## src/rtl/wash_phase_timer.sv

```systemverilog
// wash_phase_timer: level debounce, wash/spin phase timers and fill watchdog feeding the washer controller
module wash_phase_timer #(
  parameter int CLKS_PER_TICK = 1000,
  parameter int CYCLE_TICKS = 600,
  parameter int SPIN_TICKS = 300,
  parameter int FULL_LEVEL = 200,
  parameter int EMPTY_LEVEL = 10,
  parameter int DEBOUNCE = 4,
  parameter int FILL_MAX_CLKS = 600000
) (
  input  logic        Clock,
  input  logic        Reset,
  input  logic [7:0]  Water_Level,
  input  logic        Motor_on,
  input  logic        Fill_valve_on,
  input  logic        Drained_valve_on,
  input  logic        Door_Lock,
  output logic        Filled,
  output logic        Drained,
  output logic        Cycle_Timeout,
  output logic        Spin_Timeout,
  output logic [15:0] Time_Left,
  output logic        Fault
);
  localparam int PW = $clog2(CLKS_PER_TICK + 1);
  localparam int DW = $clog2(DEBOUNCE + 1);
  localparam int WW = $clog2(FILL_MAX_CLKS + 1);
  typedef enum logic [2:0] {IDLE, WASH, WASH_DONE, DRAIN_WAIT, SPIN, SPIN_DONE} state_t;
  state_t state, nxt;
  logic [PW-1:0] pre;
  logic [DW-1:0] fc, ec;
  logic [WW-1:0] wd;
  logic [15:0] tl_nxt;
  logic raw_full, raw_empty, run, tick, fill_run;
  assign raw_full = int'(Water_Level) >= FULL_LEVEL;
  assign raw_empty = int'(Water_Level) <= EMPTY_LEVEL;
  assign run = state == WASH || state == SPIN;
  assign tick = run && pre == PW'(CLKS_PER_TICK - 1);
  assign fill_run = Fill_valve_on && !Filled;
  assign Cycle_Timeout = state == WASH_DONE;
  assign Spin_Timeout = state == SPIN_DONE;
  always_comb begin
    nxt = state;
    tl_nxt = 16'd0;
    if (state != IDLE && !Door_Lock) nxt = IDLE;
    else case (state)
      IDLE:       nxt = Motor_on ? WASH : IDLE;
      WASH:       nxt = !Motor_on ? IDLE : (tick && Time_Left == 16'd1) ? WASH_DONE : WASH;
      WASH_DONE:  nxt = Motor_on ? WASH_DONE : DRAIN_WAIT;
      DRAIN_WAIT: nxt = (Drained_valve_on && Drained) ? SPIN : DRAIN_WAIT;
      SPIN:       nxt = !Drained_valve_on ? IDLE : (tick && Time_Left == 16'd1) ? SPIN_DONE : SPIN;
      SPIN_DONE:  nxt = Drained_valve_on ? SPIN_DONE : IDLE;
      default:    nxt = IDLE;
    endcase
    // load on phase entry, count down while staying in a timed phase, zero elsewhere
    tl_nxt = (state == IDLE && nxt == WASH) ? 16'(CYCLE_TICKS) :
             (state == DRAIN_WAIT && nxt == SPIN) ? 16'(SPIN_TICKS) :
             (run && nxt == state) ? Time_Left - {15'd0, tick && Time_Left != 16'd0} : 16'd0;
  end
  always_ff @(posedge Clock) begin
    if (Reset) begin
      state <= IDLE;
      Time_Left <= 16'd0;
      pre <= '0;
    end else begin
      state <= nxt;
      Time_Left <= tl_nxt;
      pre <= (run && nxt == state) ? (tick ? '0 : pre + 1'b1) : '0;
    end
  end
  always_ff @(posedge Clock) begin
    if (Reset) begin
      Filled <= 1'b0;
      Drained <= 1'b1;
      fc <= '0;
      ec <= '0;
      wd <= '0;
      Fault <= 1'b0;
    end else begin
      fc <= (raw_full != Filled && fc != DW'(DEBOUNCE - 1)) ? fc + 1'b1 : '0;
      ec <= (raw_empty != Drained && ec != DW'(DEBOUNCE - 1)) ? ec + 1'b1 : '0;
      if (raw_full != Filled && fc == DW'(DEBOUNCE - 1)) Filled <= raw_full;
      if (raw_empty != Drained && ec == DW'(DEBOUNCE - 1)) Drained <= raw_empty;
      wd <= !fill_run ? '0 : (wd == WW'(FILL_MAX_CLKS)) ? wd : wd + 1'b1;
      Fault <= Fault || (fill_run && wd == WW'(FILL_MAX_CLKS - 1));
    end
  end
endmodule

```

## config.mk

```make
export PLATFORM = ihp-sg13g2
export DESIGN_NAME = wash_phase_timer
export DESIGN_NICKNAME = d
export VERILOG_FILES = /design/src/rtl/wash_phase_timer.sv
export SDC_FILE = /design/constraint.sdc
export NUM_CORES = 1
export LEC_CHECK = 0
export CAP_MARGIN = 20
export CORE_MARGIN = 30
export CORE_UTILIZATION = 60
export DETAILED_ROUTE_END_ITERATION = 10
export DONT_BUFFER_PORTS = 1
export HOLD_SLACK_MARGIN = 0.08
export PLACE_DENSITY = 0.79
export SYNTH_ARGS = -nofsm -noshare
export SYNTH_HDL_FRONTEND = slang
export SYNTH_SLANG_ARGS = --single-unit
```

## constraint.sdc

```tcl
create_clock -name Clock -period 1.95 [get_ports Clock]
set_clock_uncertainty 0.2 [all_clocks]
set_input_delay 0.0975 -clock Clock [delete_from_list [all_inputs] [get_ports Clock]]
set_output_delay 0.0975 -clock Clock [all_outputs]
set_load 0.02 [all_outputs]
```

==> metrics.txt, run 1 <==
# IOs 35; max-fanout violation count 1; worst hold-check path type reg -> reg; WHS 0.0793 ns; status finished with violations; total CTS buffers 17; Period minus WS final 1.86 ns; fin crit share 95.3%; Vias/cell 5.48; Slew HR 87.0%; Layout Nets 425; final number of hold-violating endpoints 0; routability cong. 0.493; CTS Sinks 58; DR vias 2274; dpl cells 373; P&R area growth vs syn 20.4%; routed length per instance 20.7 um; Leak Pwr 184 nW; Unique masters post-synth 33; CP Launch Point Time_Left[6]; tap cells 0; clk slew on worst S/H paths 0.03 ns; die height 155 um; r2r startpoint Time_Left[6]; Reg area 2840 um^2; HP Start ec[2]; largest net degree at the start of global routing 17; number of remaining DRC errors 0; antenna cells 0; multi-input logic area 2400 um^2; 1st-pass router iterations 4; GR Util All Layers 5.22%; setup violators final 0; cells after synthesis 315; CTS tree done; final WL 8.59 mm; Synth warnings 1; post-route antenna net violation count 0; largest area contributor in the netlist dfrbpq_1; Finished Cell Area 6500 um^2; Least-Margin Pin Slew 0.326 ns; Die ar. 24000 um^2; Cell Rows 25; maximum clock frequency 538 MHz; first-pass GRT wire length 14.0 mm; Pwr Density 415 nW/um^2; DR iter-0 viols 142; grt ovf 0; DIE WIDTH 155 um; initial core utilization 60.4%; crit path max fanout 4; flip-flop and latch count after synthesis 58; Post-Place Cell Area 5790 um^2; top post-synthesis cells by area dfrbpq_1, nor2_1, xnor2_1; max_cap viols 0; Clock Latency Late Sink 0.33 ns; share of cells above drive strength 1 6.27%; Finished Layout Cells 415; DP HPWL 6.43 mm; reg2reg path depth 7; Slew Viols, Final 0; Core ar. 8940 um^2; Synth Cell Area 5400 um^2; sequential-to-total area share from yosys stat 52.6%; failing checks max-fanout violations; Setup Crit Path Kind reg -> reg; Buffers on Ports 0; Longest Clk Path Bufs 2; top cell type's share of synthesized area 52.6%; initial antenna violation count 0; CTS H-tree depth 4; Worst setup SP type flop; Fillers 409; Max VDD drop 3870 uV; clk root buf buf_4; CP required 1.96 ns; CP endpoint kind flop; hold-critical path depth 1; Post-Syn Area per Cell 17.1 um^2; crit path DAT 1.87 ns; vias in the first global route 2294
[area by class of cell]
class	instances	share of cell area (%)
clock buffer	17	6.03
tie	58	6.47
inverter	14	1.17
clock inverter	6	0.502
timing repair buffer	27	5.25
sequential	58	43.7
multi-input combinational	235	36.9
[where the power goes]
part / switching, mW / internal, mW
registers: 0.0145 / 1.63
logic: 0.0540 / 0.0399
clock network: 0.340 / 0.625
[cell families (layout without fill, tap and decap cells)]
group                  after synthesis  in the layout  synth area share [%]
buffers and inverters               21             64                  2.86
AND/OR/NAND/NOR                    165            165                  27.9
multiplexers                         2              2                 0.672
other                                1             58                 0.134
flip-flops                          58             58                  52.6
AO/OA/AOI/OAI                       26             26                  4.54
XOR/XNOR                            42             42                  11.3
[per-stage QoR]
step	total power, mW	TNS (ns)	worst slack (ns)	util [%]
2_1_floorplan	1.72	0	0.442	-
3_3_place_gp	1.73	0	0.311	64.8
3_5_place_dp	1.73	0	0.249	64.8
4_1_cts	2.72	0	0.0458	72.5
5_1_grt	2.79	-0.00830	-0.00830	72.8
6_report	2.70	0	0.0921	72.8
[per-layer routing]
| layer | GRT usage [%] | up-vias | wire, um |
|---|---|---|---|
| Metal4 | 0 | 0 | 293 |
| Metal5 | 0 | - | 0 |
| Metal1 | - | 1239 | - |
| Metal3 | 6.88 | 43 | 3130 |
| Metal2 | 14.9 | 992 | 5170 |
[registers in the layout, summed over array words and instances, names as in the netlist]
| name | count |
|---|---|
| Fault | 1 |
| fc | 3 |
| pre | 10 |
| wd | 20 |
| Filled | 1 |
| ec | 3 |
| Drained | 1 |
| Time_Left | 16 |
| state | 3 |
[cell usage after synthesis]
master    number
nand2_1       26
nor3_2         1
buf_1          3
nor2b_1        3
nor4_1        10
nor4_2         4
a21oi_1       10
nand3_1       14
nand3b_1       4
nand2b_1      13
and4_1         1
and4_2         1
or2_1          4
buf_4          1
buf_8          1
nor3_1        16
or3_1          2
xor2_1        18
and3_1         4
mux2_1         2
nand2b_2       1
a22oi_1        1
xnor2_1       24
nor2_1        48
dfrbpq_1      58
a21o_1         2
or2_2          1
o21ai_1       13
inv_1         14
and2_1         6
nand4_1        6
buf_2          2
tiehi          1
[timing repair]
item                       4_1_cts  5_1_grt
setup buffers                    0        2
hold buffers                    16        0
gates resized for setup          0        1
setup endpoints to repair        0        1
hold endpoints to repair        58        0
[critical path: stages, from the launching register on]
cell           delay, ns
dfrbpq_1            0.25
nor4_2              0.20
and3_1              0.18
and3_1              0.12
nand3_1             0.15
mux2_1              0.19
a21oi_1             0.07
dlygate4sd3_1       0.39
[layout by cell type (no fill, tap or decap), types with 5 or more instances in the layout]
master	synthesis	layout
dfrbpq_1	58	58
tiehi	1	58
nor2_1	48	48
nand2_1	26	26
xnor2_1	24	24
inv_1	14	20
xor2_1	18	18
nor3_1	16	16
buf_8	1	16
dlygate4sd3_1	0	16
nand3_1	14	14
nand2b_1	13	13
o21ai_1	13	13
buf_1	3	11
a21oi_1	10	10
nor4_1	10	10
nand4_1	6	6
and2_1	6	5
[path summary, 6_finish.rpt]
kind | end | slack [ns]
min | ec[2] | 0.08
max | state[0] | 0.09
max reg2reg | state[0] | 0.09
min reg2reg | ec[2] | 0.08
No activity file was read; power rests on OpenSTA's default activity.
==> run 2, diff against run 1 <==
==> constraint.sdc (replaced) <==
create_clock -name Clock -period 1.95 [get_ports Clock]
set_clock_uncertainty 0.2 [all_clocks]
set_input_delay 0.585 -clock Clock [delete_from_list [all_inputs] [get_ports Clock]]
set_output_delay 0.585 -clock Clock [all_outputs]
set_load 0.02 [all_outputs]
==> run 2 against run 1 <==
  * The flow still finishes with violations (max-fanout violations)
  * Global-route usage is 0.27 points lower
  * Critical path depth decreased by 4
  * Utilization decreased by 2.9 points
  * Register-to-register slack better by 0.15 ns
  * Die area unchanged
  * Sequential power barely moved
  * Fmax increased by 5.3%
  * Combinational power shrank 22%
  * Worst hold slack about the same
  * Largest cell class unchanged
  * Highest routed layer unchanged
==> metrics.txt, run 2 (synthesized netlist as in run 1, its figures left out) <==
status finished with violations; failing checks max-fanout violations; clk root buf buf_4; CP required 1.16 ns (-0.80 ns); max-fanout violation count 1 (unchanged); Max VDD drop 4370 uV (+13%); fin crit share 90.5% (-4.8 points); Post-CTS Setup Repair Bufs 0 (unchanged); Core ar. 8940 um^2 (unchanged); Vias/cell 5.44 (-0.63%); total CTS buffers 17 (unchanged); P&R area growth vs syn 15.6%; initial core utilization 60.4% (unchanged); GR Util All Layers 4.94% (-0.27 points); Slew Viols, Final 0 (unchanged); Clock Latency Late Sink 0.33 ns (about the same); Worst R2R End Time_Left[14]; maximum clock frequency 567 MHz (+5.3%); crit path max fanout 8 (+4); Final Worst Setup Slack 0.185 ns (+0.0934 ns); final number of hold-violating endpoints 0 (unchanged); Longest Clk Path Bufs 2 (unchanged); Layout Nets 408 (-4.0%); CTS H-tree depth 4 (unchanged); DP HPWL 6.53 mm (+1.6%); Worst setup SP type flop; grt ovf 0 (unchanged); vias in the first global route 2174 (-5.2%); max_cap viols 0 (unchanged); r2r startpoint Time_Left[6]; Placement Setup Slack 0.234 ns (-0.0144 ns); Pwr Density 429 nW/um^2 (+3.2%); initial antenna violation count 0 (unchanged); CP endpoint kind output pin; reg2reg path depth 6 (-1); final WL 8.22 mm (-4.4%); Buffers on Ports 0 (unchanged); DR vias 2167 (-4.7%); Cell Rows 25 (unchanged); max FFs per register 20 (unchanged); Fillers 408 (-0.24%); setup violators final 0 (unchanged); die height 155 um (unchanged); CTS Sinks 58 (unchanged); first-pass GRT wire length 13.2 mm (-5.7%); tap cells 0 (unchanged); largest net degree at the start of global routing 17 (unchanged); routed length per instance 20.6 um (-0.30%); RSZ-0062 raised after global routing no; DIE WIDTH 155 um (unchanged); worst hold-check path type reg -> reg; crit path DAT 0.98 ns (-0.89 ns); 1st-pass router iterations 4 (unchanged); worst-path cell chain buf_1 > nand2b_1 > nor2_1; largest registers wd (20), Time_Left (16), pre (10); clk slew on worst S/H paths 0.03 ns (about the same); most frequent cells in the layout dfrbpq_1, tiehi, nor2_1, nand2_1, xnor2_1; routability cong. 0.490 (-0.65%); antenna cells 0 (unchanged); largest reg by FF count wd; CP Launch Point state[2]; Least-Margin Pin Slew 0.333 ns (+0.00732 ns); Die ar. 24000 um^2 (unchanged); Reg2Reg Setup Slack 0.24 ns (+0.15 ns); max incr delay on CP 0.20 ns (-0.19 ns); number of remaining DRC errors 0 (unchanged); Leak Pwr 200 nW (+8.9%); Period minus WS final 1.76 ns (-0.0934 ns); share of cells above drive strength 1 6.53% (+0.27 points); post-route antenna net violation count 0 (unchanged); setup total negative slack 0 ns (unchanged); crit path to Cycle_Timeout; Slew HR 86.7% (-0.29 points); # IOs 35 (unchanged); Setup Crit Path Kind reg -> out; CTS tree done; DR iter-0 viols 113 (-20%); Crit-path slowest cell nor2_1
-- run 2: cell count changes in the layout (fill, tap and decap cells not counted), sizes merged --
cell         change
dlygate4sd3     -15
buf              -2
-- run 2: how the worst min path moves through the flow --
stage                     depth (start not counted)    end  start  slack [ns]
final                                             1  ec[2]  ec[2]        0.08
after global routing                              1  fc[1]  Reset         0.1
after CTS                                         1  ec[2]  ec[2]        0.08
after detailed placement                          2  fc[2]  fc[2]        0.06
after global placement                            2  fc[2]  fc[2]        0.06
after floorplan                                   2  fc[2]  fc[2]        0.05
-- run 2: critical path: cells and delay by family (launching register included) --
| family | cells | cell delay (ns) |
|---|---|---|
| AND/OR/NAND/NOR | 2 | 0.34 |
| flip-flops | 1 | 0.19 |
| buffers and inverters | 1 | 0.13 |
-- run 2: metal layers --
| metal | up-vias | wire (um) | global-route usage, % |
|---|---|---|---|
| Metal5 | - | 0 | 0 |
| Metal4 | 0 | 114 | 0 |
| Metal3 | 32 | 2960 | 6.93 |
| Metal2 | 921 | 5140 | 13.6 |
| Metal1 | 1214 | - | - |
-- run 2: layout make-up --
cell class,instances,area (um^2),share of cell area (%)
sequential,58,2840,45.5
multi-input combinational,235,2400,38.4
tie,58,421,6.74
clock buffer,17,392,6.28
timing repair buffer,10,83.5,1.34
inverter,14,76.2,1.22
clock inverter,6,32.7,0.523
-- run 2: report_power, final --
group          switching, mW  internal, mW  total [mW]
combinational         0.0467        0.0266      0.0733
clock                  0.335         0.625       0.960
sequential            0.0162          1.63        1.64
-- run 2: stage by stage --
| stage | cell area (um^2) | util [%] | instances | hold WS [ns] | power [mW] |
|---|---|---|---|---|---|
| detailed placement | 5800 | 64.9 | 374 | 0.0628 | 1.73 |
| global route | 6240 | 69.9 | 398 | 0.0953 | 2.76 |
| CTS | 6240 | 69.9 | 398 | 0.0810 | 2.69 |
| global placement | 5800 | 64.9 | 374 | 0.0607 | 1.73 |
| finish | 6240 | 69.9 | 398 | 0.0790 | 2.68 |
| floorplan | 5810 | - | 372 | 0.0523 | 1.72 |
-- run 2: timing repair --
item / CTS / global route
resized for setup: 0 / 0
hold buffers: 1 / 0
endpoints found under the hold margin: 1 / 0
==> run 3, diff against run 2 <==
--- a/config.mk
+++ b/config.mk
@@ -5,6 +5,7 @@
 export SDC_FILE = /design/constraint.sdc
 export NUM_CORES = 1
 export LEC_CHECK = 0
+export ABC_AREA = 1
 export CAP_MARGIN = 20
 export CORE_MARGIN = 30
 export CORE_UTILIZATION = 60
==> run 3 against run 2 <==
  * Global-route usage grew 0.30 points
  * Sequential cell count stayed put
  * Sequential power barely moved
  * Die area is 0.39% higher
  * Count of clock-buffer cells in the layout is the same
  * Critical path type is now reg -> reg
  * Largest cell class unchanged
  * Utilization is 3.0 points higher
  * Sequential share of layout area shrank 1.9 points
  * Routed wire length up 9.1%
  * The flow still finishes with violations (max-fanout violations)
  * Final cell count up 18%
  * Power is 1.1% higher
  * Critical path depth increased by 9
==> metrics.txt, run 3 <==
status finished with violations; failing checks max-fanout violations; Final Worst Setup Slack 0.120 ns (-0.0654 ns); Die ar. 24100 um^2 (+0.39%); flip-flop and latch count after synthesis 58 (unchanged); most frequent cells in the layout dfrbpq_1, tiehi, nor2_1, inv_1, nand2_1; fin crit share 93.8% (+3.4 points); WHS 0.0773 ns (-0.00173 ns); power after layout 2.71 mW (+1.1%); Vias/cell 5.31 (-2.4%); crit path DAT 1.82 ns (+0.84 ns); Longest Clk Path Bufs 2 (unchanged); Least-Margin Pin Slew 0.272 ns (-0.0613 ns); dpl cells 438 (+17%); Cell Rows 25 (unchanged); Synth warnings 1 (unchanged); post-route antenna net violation count 0 (unchanged); first-pass GRT wire length 14.3 mm (+8.0%); clock power share 35.7% (-0.2 points); 1st-pass router iterations 4 (unchanged); r2r startpoint pre[0]; GR Util All Layers 5.24% (+0.30 points); sequential-to-total area share from yosys stat 52.3% (-0.33 points); routed wl Metal3 3.76 mm (+27%); max_cap viols 0 (unchanged); Pwr Density 416 nW/um^2 (-3.1%); total internal power 2.29 mW (+0.34%); largest net degree at the start of global routing 17 (unchanged); count leader, synth dfrbpq_1; DRT Metal2 WL 4.95 mm (-3.7%); total CTS buffers 17 (unchanged); routed length per instance 19.1 um (-7.4%); largest area contributor in the netlist dfrbpq_1; Finished Layout Cells 469 (+18%); Setup Crit Path Kind reg -> reg; clk slew on worst S/H paths 0.03 ns (about the same); worst hold-check path type reg -> reg; max-fanout violation count 1 (unchanged); initial core utilization 60.8% (+0.39 points); DR vias 2492 (+15%); Reg power frac 60.6% (-0.8 points); CTS H-tree depth 4 (unchanged); die height 155 um (+0.19%); antenna cells 0 (unchanged); tap cells 0 (unchanged); Worst setup SP type flop; Clock Latency Late Sink 0.32 ns (about the same); number of remaining DRC errors 0 (unchanged); DIE WIDTH 155 um (+0.19%); Synth Cell Area 5430 um^2 (+0.64%); CP required 1.94 ns (+0.78 ns); final WL 8.96 mm (+9.1%); max FFs per register 20 (unchanged); top post-synthesis cells by area dfrbpq_1, nor2_1, nand2_1; cells after synthesis 360 (+14%); Slew HR 89.2% (+2.4 points); most frequent cells after synthesis dfrbpq_1, nor2_1, inv_1; CP Launch Point pre[0]; Post-synth top flop dfrbpq_1; largest registers wd (20), Time_Left (16), pre (10); # IOs 35 (unchanged); grt ovf 0 (unchanged); largest reg by FF count wd; Slew Viols, Final 0 (unchanged); Placement Setup Slack 0.0273 ns (-0.207 ns); setup violators final 0 (unchanged); CP endpoint kind flop; Leak Pwr 184 nW (-8.2%); Layout Nets 479 (+17%); Post-Syn Area per Cell 15.1 um^2 (-12%); Max VDD drop 14800 uV (+240%); maximum clock frequency 546 MHz (-3.6%); clk root buf buf_4; CTS tree done; top cell type's share of synthesized area 52.3% (-0.33 points); routed length on Metal4 251 um (+120%); CTS Sinks 58 (unchanged); Reg2Reg Setup Slack 0.12 ns (-0.12 ns); DP HPWL 6.98 mm (+6.8%); Period minus WS final 1.83 ns (+0.0654 ns); net switching power 420 uW (+5.5%); Unique masters post-synth 27 (-18%); share of cells above drive strength 1 9.59% (+3.1 points); P&R area growth vs syn 19.8%; final number of hold-violating endpoints 0 (unchanged); switching share of power 15.5% (+0.65 points); Comb power frac 3.7% (+1.0 points); routability cong. 0.523 (+6.8%); crit path max fanout 8 (unchanged); initial antenna violation count 0 (unchanged); Core ar. 8940 um^2 (unchanged); DR iter-0 viols 162 (+43%); HP Start fc[2]; setup total negative slack 0 ns (unchanged); vias in the first global route 2458 (+13%); Buffers on Ports 0 (unchanged)
-- run 3: worst max-delay path: stages (launching register included) --
cell      delay (ns)
dfrbpq_1        0.22
nand2_2         0.09
nor3_2          0.14
nand2_2         0.08
nor2b_2         0.08
nand3_1         0.11
nand2_1         0.05
nand3_1         0.09
nand2_2         0.05
xnor2_1         0.14
nand4_1         0.18
buf_2           0.16
nor2_1          0.08
-- run 3: routing by layer --
metal / track usage, % / vias up / share of wire [%]
Metal5: 0 / - / 0
Metal4: 0.0379 / 0 / 2.8
Metal3: 8.12 / 50 / 42
Metal2: 13.4 / 1076 / 55
Metal1: - / 1366 / -
-- run 3: cells by family (layout without fill, tap and decap cells) --
family	Yosys count	after routing	synth area share, %
buffers and inverters	53	105	5.78
other	1	58	0.134
AO/OA/AOI/OAI	33	33	5.58
XOR/XNOR	16	16	4.27
flip-flops	58	58	52.3
AND/OR/NAND/NOR	199	199	32.0
-- run 3: final cells by class --
type,count,area [um^2]
fillers,407,2420
clock buffers,17,392
clock inverters,6,32.7
repair buffers,33,263
multi-input cells,248,2290
flip-flops and latches,58,2840
tie cells,58,421
inverters,49,276
-- run 3: repair_timing --
item	4_1_cts	5_1_grt
hold buffers	2	0
hold endpoints to repair	2	0
setup buffers	0	6
gates resized for setup	0	5
setup endpoints to repair	0	13
-- run 3: final timing paths --
| check | end | cells past startpoint |
|---|---|---|
| hold reg to reg | fc[2] | 1 |
| hold / removal | fc[2] | 1 |
| setup reg to reg | pre[0] | 12 |
| setup / recovery | pre[0] | 12 |
-- run 3: through the flow --
step           instance area, um^2  util, %
6_report                      6510     72.9
5_1_grt                       6510     72.9
4_1_cts                       6450     72.2
3_5_place_dp                  5990     67.0
3_3_place_gp                  5990     67.0
2_1_floorplan                 5850        -
-- run 3: power groups by stage --
stage / Combinational (mW) / Clock [mW] / Sequential, mW
after floorplan: 0.0668 / 0 / 1.66
after global placement: 0.0898 / 0 / 1.65
after detailed placement: 0.0918 / 0 / 1.66
after CTS: 0.0975 / 0.988 / 1.64
after global routing: 0.113 / 1.04 / 1.64
final: 0.101 / 0.967 / 1.64
